## config.mk

```make
export PLATFORM = ihp-sg13g2
export DESIGN_NAME = freq_meter
export DESIGN_NICKNAME = d
export VERILOG_FILES = /design/src/rtl/freq_meter_pkg.sv /design/src/rtl/freq_meter_edge_sync.sv /design/src/rtl/freq_meter.sv
export SDC_FILE = /design/constraint.sdc
export NUM_CORES = 1
export LEC_CHECK = 0
export BUFFER_PORTS_ARGS = -buffer_cell sg13g2_buf_2
export CORE_AREA = 30 30 254 146
export DETAILED_ROUTE_END_ITERATION = 6
export DIE_AREA = 0 0 284 176
export HOLD_SLACK_MARGIN = 0.05
export PLACE_DENSITY_LB_ADDON = 0.08
export SLEW_MARGIN = 5
export SYNTH_ARGS = -nofsm -noshare
export SYNTH_HDL_FRONTEND = slang
export SYNTH_SLANG_ARGS = --single-unit
export TNS_END_PERCENT = 20
```

## constraint.sdc

```tcl
create_clock -name fpga_clk -period 3.8 [get_ports fpga_clk]
set_input_delay 0.76 -clock fpga_clk [delete_from_list [all_inputs] [get_ports fpga_clk]]
set_output_delay 0.76 -clock fpga_clk [all_outputs]
set_load 0.03 [all_outputs]
```

## src/rtl/freq_meter_pkg.sv

```systemverilog
// freq_meter_pkg: shared state encoding and default counter width for freq_meter.
package freq_meter_pkg;
    localparam int CNT_W_DEF = 32;
    typedef enum logic {IDLE, MEASURE} state_t;
endpackage

```

## src/rtl/freq_meter_edge_sync.sv

```systemverilog
// edge_sync: two-flop synchronizer plus previous-value register producing a one-cycle rising-edge pulse.
module edge_sync (
    input  logic fpga_clk,
    input  logic rst,
    input  logic d_in,
    output logic rise
);
    logic s1_q, s2_q, prev_q;
    logic s1_d, s2_d, prev_d;
    always_comb begin
        s1_d   = d_in;
        s2_d   = s1_q;
        prev_d = s2_q;
    end
    always_ff @(posedge fpga_clk) begin
        if (rst) begin
            s1_q   <= 1'b0;
            s2_q   <= 1'b0;
            prev_q <= 1'b0;
        end else begin
            s1_q   <= s1_d;
            s2_q   <= s2_d;
            prev_q <= prev_d;
        end
    end
    assign rise = s2_q & ~prev_q;
endmodule

```

## src/rtl/freq_meter.sv

```systemverilog
// freq_meter: counts sig_in rising edges over a GATE_CYCLES window; define FREQ_METER_PERIOD_EN
// to add period_cycles, the fpga_clk cycles between the two most recent edges of the window.
module freq_meter
    import freq_meter_pkg::*;
#(
    parameter int FPGA_RATE   = 50000000,
    parameter int GATE_CYCLES = FPGA_RATE,
    parameter int CNT_W       = CNT_W_DEF
) (
    input  logic             fpga_clk,
    input  logic             rst,
    input  logic             start,
    input  logic             sig_in,
    output logic             busy,
    output logic             valid,
    output logic [CNT_W-1:0] freq_count,
    output logic             overflow
`ifdef FREQ_METER_PERIOD_EN
    ,
    output logic [CNT_W-1:0] period_cycles
`endif
);
    localparam int GW = $clog2(GATE_CYCLES);
    localparam logic [GW-1:0] GLAST = GW'(GATE_CYCLES - 1);

    logic rise;
    state_t state_q, state_d;
    logic [GW-1:0] gate_q, gate_d;
    logic [CNT_W-1:0] edge_q, edge_d, freq_q, freq_d;
    logic ovf_q, ovf_d, overflow_q, overflow_d, valid_q, valid_d;

    edge_sync u_sync (
        .fpga_clk(fpga_clk),
        .rst     (rst),
        .d_in    (sig_in),
        .rise    (rise)
    );

    always_comb begin
        state_d    = state_q;
        gate_d     = gate_q;
        edge_d     = edge_q;
        ovf_d      = ovf_q;
        freq_d     = freq_q;
        overflow_d = overflow_q;
        valid_d    = 1'b0;
        if (state_q == IDLE) begin
            if (start) begin
                state_d = MEASURE;
                gate_d  = '0;
                edge_d  = '0;
                ovf_d   = 1'b0;
            end
        end else begin
            gate_d = gate_q + 1'b1;
            if (rise) begin
                edge_d = &edge_q ? edge_q : edge_q + 1'b1;
                ovf_d  = ovf_q | (&edge_q);
            end
            // the edge seen in the final window cycle is folded into the latched result
            if (gate_q == GLAST) begin
                state_d    = IDLE;
                valid_d    = 1'b1;
                freq_d     = edge_d;
                overflow_d = ovf_d;
            end
        end
    end

    always_ff @(posedge fpga_clk) begin
        if (rst) begin
            state_q    <= IDLE;
            gate_q     <= '0;
            edge_q     <= '0;
            ovf_q      <= 1'b0;
            freq_q     <= '0;
            overflow_q <= 1'b0;
            valid_q    <= 1'b0;
        end else begin
            state_q    <= state_d;
            gate_q     <= gate_d;
            edge_q     <= edge_d;
            ovf_q      <= ovf_d;
            freq_q     <= freq_d;
            overflow_q <= overflow_d;
            valid_q    <= valid_d;
        end
    end

`ifdef FREQ_METER_PERIOD_EN
    logic seen_q, seen_d;
    logic [CNT_W-1:0] pcnt_q, pcnt_d, period_q, period_d, pcnt_inc;
    always_comb begin
        seen_d   = seen_q;
        pcnt_d   = pcnt_q;
        period_d = period_q;
        pcnt_inc = &pcnt_q ? pcnt_q : pcnt_q + 1'b1;
        if (state_q == IDLE) begin
            if (start) begin
                seen_d = 1'b0;
                pcnt_d = '0;
            end
        end else begin
            pcnt_d = rise ? '0 : pcnt_inc;
            if (rise) begin
                seen_d   = 1'b1;
                period_d = seen_q ? pcnt_inc : period_q;
            end
        end
    end
    always_ff @(posedge fpga_clk) begin
        if (rst) begin
            seen_q   <= 1'b0;
            pcnt_q   <= '0;
            period_q <= '0;
        end else begin
            seen_q   <= seen_d;
            pcnt_q   <= pcnt_d;
            period_q <= period_d;
        end
    end
    assign period_cycles = period_q;
`endif

    assign busy       = (state_q == MEASURE);
    assign valid      = valid_q;
    assign freq_count = freq_q;
    assign overflow   = overflow_q;
endmodule

```

==> results of run 1 <==
synth_stat cells (3+ instances only):
cell type,number
sg13g2_dfrbpq_1,97
sg13g2_a21oi_1,61
sg13g2_nand2_1,55
sg13g2_nor2_1,50
sg13g2_nand3_1,45
sg13g2_o21ai_1,44
sg13g2_buf_1,31
sg13g2_nor3_1,29
sg13g2_nand4_1,25
sg13g2_buf_2,19
sg13g2_inv_1,19
sg13g2_or2_1,17
sg13g2_xnor2_1,17
sg13g2_a21o_1,14
sg13g2_and2_1,14
sg13g2_a22oi_1,10
sg13g2_nor2b_1,10
sg13g2_mux2_1,8
sg13g2_nor4_1,8
sg13g2_and3_1,6
sg13g2_and4_1,6
sg13g2_buf_4,5
sg13g2_nand2b_1,5
sg13g2_nand3b_1,5
sg13g2_nor3_2,5
sg13g2_buf_8,4
sg13g2_nor4_2,4
sg13g2_or4_1,4
sg13g2_xor2_1,3
metal layers:
layer	GRT usage [%]	vias to the layer above
Metal1	-	2441
Metal2	11.6	2165
Metal3	11.0	71
Metal4	0	0
Metal5	0	-
power by group:
| group | internal (W) | switching [W] | total [W] |
|---|---|---|---|
| Clock | 0.000642 | 0.000331 | 0.000974 |
| Sequential | 0.00139 | 0.00000199 | 0.00139 |
| Combinational | 0.0000133 | 0.0000464 | 0.0000597 |
| Total | 0.00204 | 0.000380 | 0.00242 |
flip-flops by register name, indices dropped and copies added (netlist names):
register and cells:
ovf_q 1, gate_q 26, u_sync.prev_d 1, valid 1, u_sync.prev_q 1, edge_q 32
u_sync.s1_q 1, freq_count 32, busy 1, overflow 1
metrics by stage:
stage | setup WS (ns) | hold WS (ns) | instances | utilization, % | power, W
2_1_floorplan | 2.20 | 0.246 | 725 | - | 0.00144
3_3_place_gp | 1.78 | 0.259 | 743 | 41.9 | 0.00146
3_5_place_dp | 1.77 | 0.257 | 743 | 41.9 | 0.00146
4_1_cts | 1.86 | 0.267 | 775 | 45.1 | 0.00244
5_1_grt | 1.65 | 0.275 | 775 | 45.1 | 0.00249
6_report | 1.84 | 0.263 | 775 | 45.1 | 0.00242
path summary, 6_finish.rpt:
kind / end / slack, ns / cells past startpoint
setup reg to reg: edge_q[3] / 1.84 / 8
setup / recovery: edge_q[3] / 1.84 / 8
hold reg to reg: u_sync.prev_d / 0.26 / 1
hold / removal: u_sync.prev_d / 0.26 / 1
cell families (layout without fill, tap and decap cells):
kind of cell,after synthesis,in the layout,synth area share (%)
AOI/OAI and AO/OA,131,131,12.9
other,1,97,0.0736
buffers and inverters,79,129,6.85
and+or+nand+nor,293,293,27.6
xor gates and xnor gates,20,20,2.94
muxes,8,8,1.47
DFF,97,97,48.2
area by class of cell:
cell class              count  area (µm²)
multi-input cells         452        4430
inverters                  20         111
clock inverters            15        81.6
fillers                  1553       13900
repair buffers             77         628
clock buffers              17         749
flip-flops and latches     97        4750
tie cells                  97         704
==> parameters.txt, run 1 <==
Parameter                              Value

Run status
  Run status ... finished, violations left
  Violated checks ... fanout limit

Global routing
  Global-route wire length before repair ... 32.6 mm
  Number of global-route vias before repair ... 4801
  Total track usage ... 5.65%
  Global-route congestion overflow total ... 0
  Pin count of the biggest net entering global routing ... 17
  Number of antenna violations at the first check in global routing ... 0

Synthesis
  FF+latch count, synth ... 97
  Share of the synthesized area in the top cell type ... 48.2%
  Synthesized instance count ... 629
  Portion of the post-synthesis area used by sequential elements ... 48.2%
  Average cell area after synthesis ... 15.7 µm²
  Post-synth cell types ... 36
  Leading post-synthesis cells by cell area ... sg13g2_dfrbpq_1 (48%), sg13g2_a21oi_1 (5.6%), sg13g2_nand3_1 (4.1%)
  Yosys Warn Count ... 1
  Dominant register cell in the synthesized netlist ... sg13g2_dfrbpq_1
  Cell taking the most area after synthesis ... sg13g2_dfrbpq_1
  Combined area of all synthesized cells ... 9860 µm²

Route
  DR vias/cell ... 6.03
  Aggregate routed wire length ... 21.3 mm
  Number of vias in the routed layout ... 4677
  Top Layer Used ... Metal4
  Metal3 layer wire length in the routed design ... 11.5 mm
  Initial DRC Count ... 141
  DR pass1 iterations ... 4
  Number of routed nets with antenna violations ... 0
  Post-route Metal2 wirelength ... 9.54 mm
  Metal4 layer wire length in the routed design ... 311 µm
  Wirelength per Cell ... 27.5 µm
  Number of remaining DRC errors ... 0

STA
  Final critical delay including setup and external delays ... 1.96 ns
  FMAX ... 510 MHz
  Transition time at the pin with the least slew margin ... 0.476 ns
  Fraction of the cycle the final worst path needs ... 51.6%
  Endpoints failing setup ... 0
  Fin Clk Skew ... 0.00645 ns
  Number of hold violations in the final report ... 0
  Total negative slack ... 0 ns
  Slew Limit Fails ... 0
  Normalized max-slew margin ... 81.0%
  Number of max-fanout violations in the final report ... 1
  RSZ-0062 raised after global routing ... no

Die
  Die Span Y ... 176 µm
  Core area ... 25400 µm²
  I/O pin cnt ... 39
  Horizontal extent of the die ... 284 µm
  Count of inserted tapcells ... 0
  Starting utilization of the core area ... 38.9%
  DIE AREA ... 50000 µm²
  Row Count ... 30

Worst setup path
  CP Class ... flip-flop to flip-flop
  Element type at the critical path start ... flip-flop
  Critical Path Max Stage Delay ... 0.38 ns
  First element of the critical path ... edge_q[1]
  CP Data Required Time ... 3.98 ns
  Peak fanout along the critical path ... 8
  Crit path max-delay cell type ... sg13g2_nand4_1
  Element type at the critical path end ... flip-flop
  Arrival time worst endpoint ... 2.13 ns
  Worst-path cell chain ... nand4_1 > or2_1 > buf_1 > or4_1 > buf_1 > o21ai_1 > a21oi_1 > nor2_1
  Cell type group with the largest total delay on the critical path ... simple AND/OR/NAND/NOR gates
  Number of buffers and inverters on the critical path ... 2
  Crit Reg-Reg Startpoint ... edge_q[1]
  Crit-path most repeated cell ... sg13g2_buf_1

Clocking
  Reg clk slew, reported paths ... 0.03 ns
  Clock tree from TritonCTS ... done
  Post-CTS setup buffer count ... 0
  CTS Buf Count ... 17
  Post-CTS Hold Buffers ... 0
  Count of H-tree levels built during CTS ... 4
  Number of instances resized during post-cts repair ... 0
  Longest Clk Path Bufs ... 2
  CTS sink count ... 97
  Clock latency on the worst-skew pair ... 0.30 ns
  Clk Tree Root Cell ... sg13g2_buf_8

Power
  P_leak ... 912 nW
  PwrDens ... 211 nW/µm²
  Maximum ir drop on the vdd rail ... 7.48 mV

Cells and area
  Fraction of layout cells with a size suffix above 1 ... 8.90%
  Growth of design area from synthesis to finish ... 16.1%
  Layout Cell Area excl Fill ... 11500 µm²
  Commonest non-fill, non-tap cells in the layout ... sg13g2_dfrbpq_1 (97), sg13g2_tiehi (97), sg13g2_a21oi_1 (61)
  Diodes inserted ... 0
  Number of nets in the final layout ... 766

Placement
  Placed standard-cell area ... 10600 µm²
  Routability-driven placement congestion ratio ... 0.489
  Dpl hpwl ... 16.6 mm
  I/O Buffers ... 38

Hold path
  Hold Crit Class ... flip-flop to flip-flop
  Worst hold path startpoint ... u_sync.s1_q

Flow run
  Number of max-capacitance violations reported ... 0
No activity file was read; power rests on OpenSTA's default activity.
==> inputs of run 2 (changes only) <==
- ABC_AREA: not set -> 1
- CORE_AREA: 30 30 254 146 -> 30 30 243 140
- DIE_AREA: 0 0 284 176 -> 0 0 273 170
- clock period: 3.8 -> 1.7 ns (I/O delays scaled with it)
==> parameters.txt, run 2 <==
Parameter                              Value

Clocking
  Clk Tree Root Cell ... sg13g2_buf_8
  Reg clk slew, reported paths ... 0.03 ns
  Clock latency on the worst-skew pair ... 0.30 ns
  CTS Buf Count ... 17
  Post-CTS Hold Buffers ... 0
  CTS sink count ... 97
  Clock tree from TritonCTS ... done
  Longest Clk Path Bufs ... 2
  Count of H-tree levels built during CTS ... 4

Die
  Horizontal extent of the die ... 273 µm
  I/O pin cnt ... 39
  Die Span Y ... 170 µm
  Row Count ... 29
  Count of inserted tapcells ... 0
  DIE AREA ... 46400 µm²
  Starting utilization of the core area ... 38.5%
  Core area ... 23300 µm²

STA
  Endpoints failing setup ... 0
  Slew Limit Fails ... 0
  Final critical delay including setup and external delays ... 1.57 ns
  Transition time at the pin with the least slew margin ... 0.213 ns
  Total negative slack ... 0 ns
  RSZ-0062 raised after global routing ... yes
  Fraction of the cycle the final worst path needs ... 92.3%
  Number of max-fanout violations in the final report ... 1
  Number of hold violations in the final report ... 0
  Final WS setup ... 0.131 ns
  Normalized max-slew margin ... 91.5%
  FMAX ... 637 MHz
  Fin Clk Skew ... 0.00369 ns

Synthesis
  Portion of the post-synthesis area used by sequential elements ... 52.9%
  Most numerous cell in the Yosys netlist ... sg13g2_nand2_1
  Synthesized instance count ... 619
  Dominant register cell in the synthesized netlist ... sg13g2_dfrbpq_1
  Dominant combinational cell family by area after synthesis ... simple AND/OR/NAND/NOR gates
  Post-synth cell types ... 26
  Yosys Warn Count ... 1
  Share of the synthesized area in the top cell type ... 52.9%
  Leading post-synthesis cells by cell area ... sg13g2_dfrbpq_1 (53%), sg13g2_nand2_1 (12%), sg13g2_o21ai_1 (5.1%)
  Combined area of all synthesized cells ... 8980 µm²
  Basic-gate share of the synthesized area counting and, or, nand and nor cells ... 26.0%
  Cell taking the most area after synthesis ... sg13g2_dfrbpq_1
  Multiplexer share of the synthesized area ... 0%
  Average cell area after synthesis ... 14.5 µm²
  FF+latch count, synth ... 97
  Fraction of synthesized cell area in xor and xnor cells ... 2.10%
  Leading post-synthesis cells by instance count ... sg13g2_nand2_1 (145), sg13g2_dfrbpq_1 (97), sg13g2_inv_1 (82), sg13g2_nor2_1 (52), sg13g2_o21ai_1 (50)
  Area fraction in compound gates after synthesis ... 11.8%

Worst setup path
  Element type at the critical path start ... flip-flop
  CP Data Required Time ... 1.87 ns
  Worst R2R Setup Slack ... 0.13 ns
  Crit-path most repeated cell ... sg13g2_nand2_2
  Crit path max-delay cell type ... sg13g2_dfrbpq_1
  Arrival time worst endpoint ... 1.74 ns
  Element type at the critical path end ... flip-flop
  Worst-path cell chain ... nand4_1 > nand3b_1 > nor3_2 > nand2_2 > nor2_1 > nand2_2 > buf_4 > o21ai_1 > nand2_1 > a21oi_1
  CP Class ... flip-flop to flip-flop
  Peak fanout along the critical path ... 6
  Critical Path Max Stage Delay ... 0.22 ns

Cells and area
  Growth of design area from synthesis to finish ... 24.9%
  Commonest non-fill, non-tap cells in the layout ... sg13g2_nand2_1 (142), sg13g2_inv_1 (97), sg13g2_dfrbpq_1 (97), sg13g2_tiehi (97), sg13g2_buf_1 (54)
  Most common cell after layout, fill and taps aside ... sg13g2_nand2_1
  Final non-filler cell total ... 824
  Fraction of layout cells with a size suffix above 1 ... 11.0%
  Number of nets in the final layout ... 815
  Diodes inserted ... 0

Route
  Number of remaining DRC errors ... 0
  Post-route Metal2 wirelength ... 8.48 mm
  Wirelength per Cell ... 20.9 µm
  Metal3 layer wire length in the routed design ... 8.53 mm
  Number of vias in the routed layout ... 4361
  DR vias/cell ... 5.29
  DR pass1 iterations ... 4
  Metal4 layer wire length in the routed design ... 182 µm
  Aggregate routed wire length ... 17.2 mm
  Initial DRC Count ... 187
  Number of routed nets with antenna violations ... 0

Global routing
  Total track usage ... 5.03%
  Number of antenna violations at the first check in global routing ... 0
  Number of global-route vias before repair ... 4589
  Global-route wire length before repair ... 27.3 mm
  Pin count of the biggest net entering global routing ... 17
  Global-route congestion overflow total ... 0

Placement
  Pre-CTS worst setup slack ... -0.00388 ns
  Count of placed standard cells including taps ... 785
  Routability-driven placement congestion ratio ... 0.479
  Dpl hpwl ... 13.5 mm
  I/O Buffers ... 38

Run status
  Violated checks ... fanout limit
  Run status ... finished, violations left

Power
  PwrDens ... 480 nW/µm²
  P_leak ... 799 nW
  Maximum ir drop on the vdd rail ... 7.46 mV

Flow run
  Number of max-capacitance violations reported ... 0

Hold path
  Hold Crit Class ... input port to flip-flop
## run 2: layout make-up
cell class                      instances  area (µm²)
Timing Repair Buffer                  102         838
Tie cell                               97         704
Fill cell                            1407       12100
Inverter                               83         454
Sequential cell                        97        4750
Clock buffer                           17         749
Clock inverter                         15        81.6
Multi-Input combinational cell        413        3640
## run 2: worst paths after layout
kind | start | end | cells after the start
setup reg to reg | edge_q[7] | edge_q[26] | 10
hold reg to reg | u_sync.s1_q | u_sync.prev_d | 1
hold / removal | sig_in | u_sync.s1_q | 2
setup / recovery | edge_q[7] | edge_q[26] | 10
## run 2: critical path, delay by kind of cell, from the launching register on
kind | cells | cell delay (ns)
buffers and inverters | 1 | 0.13
DFF | 1 | 0.22
and+or+nand+nor | 7 | 0.92
AOI/OAI and AO/OA | 2 | 0.17
## run 2: kinds of logic (layout without fill, tap and decap cells)
group	Yosys count	in the layout
AND/OR/NAND/NOR	288	288
XOR/XNOR	13	13
buffers and inverters	108	217
other	1	97
flip-flops	97	97
AO/OA/AOI/OAI	112	112
## run 2: per-layer routing
layer   global-route usage (%)  part of all wire [%]  vias up
Metal4                       0                   1.1        0
Metal1                       -                     -     2369
Metal2                    11.0                    49     1950
Metal5                       0                     0        -
Metal3                    9.27                    50       42
## run 2: repair_timing
action                                  in CTS  in global routing
setup buffers                                1                  6
resized for setup                            0                 14
pin swaps                                    1                  2
endpoints found under the setup margin       5                 58
endpoints found under the hold margin        0                  0
## run 2: metrics by stage
step	area [µm²]	util [%]	power, W	hold slack (ns)
2_1_floorplan	9670	-	0.00321	0.246
3_3_place_gp	10300	44.0	0.00325	0.252
3_5_place_dp	10300	44.0	0.00325	0.252
4_1_cts	11100	47.6	0.00543	0.177
5_1_grt	11200	48.1	0.00554	0.164
6_report	11200	48.1	0.00538	0.188
## run 2: power breakdown
group	switching, W	total, W	internal (W)
combinational	0.0000974	0.000121	0.0000237
sequential	0.00000257	0.00310	0.00310
clock	0.000723	0.00216	0.00144
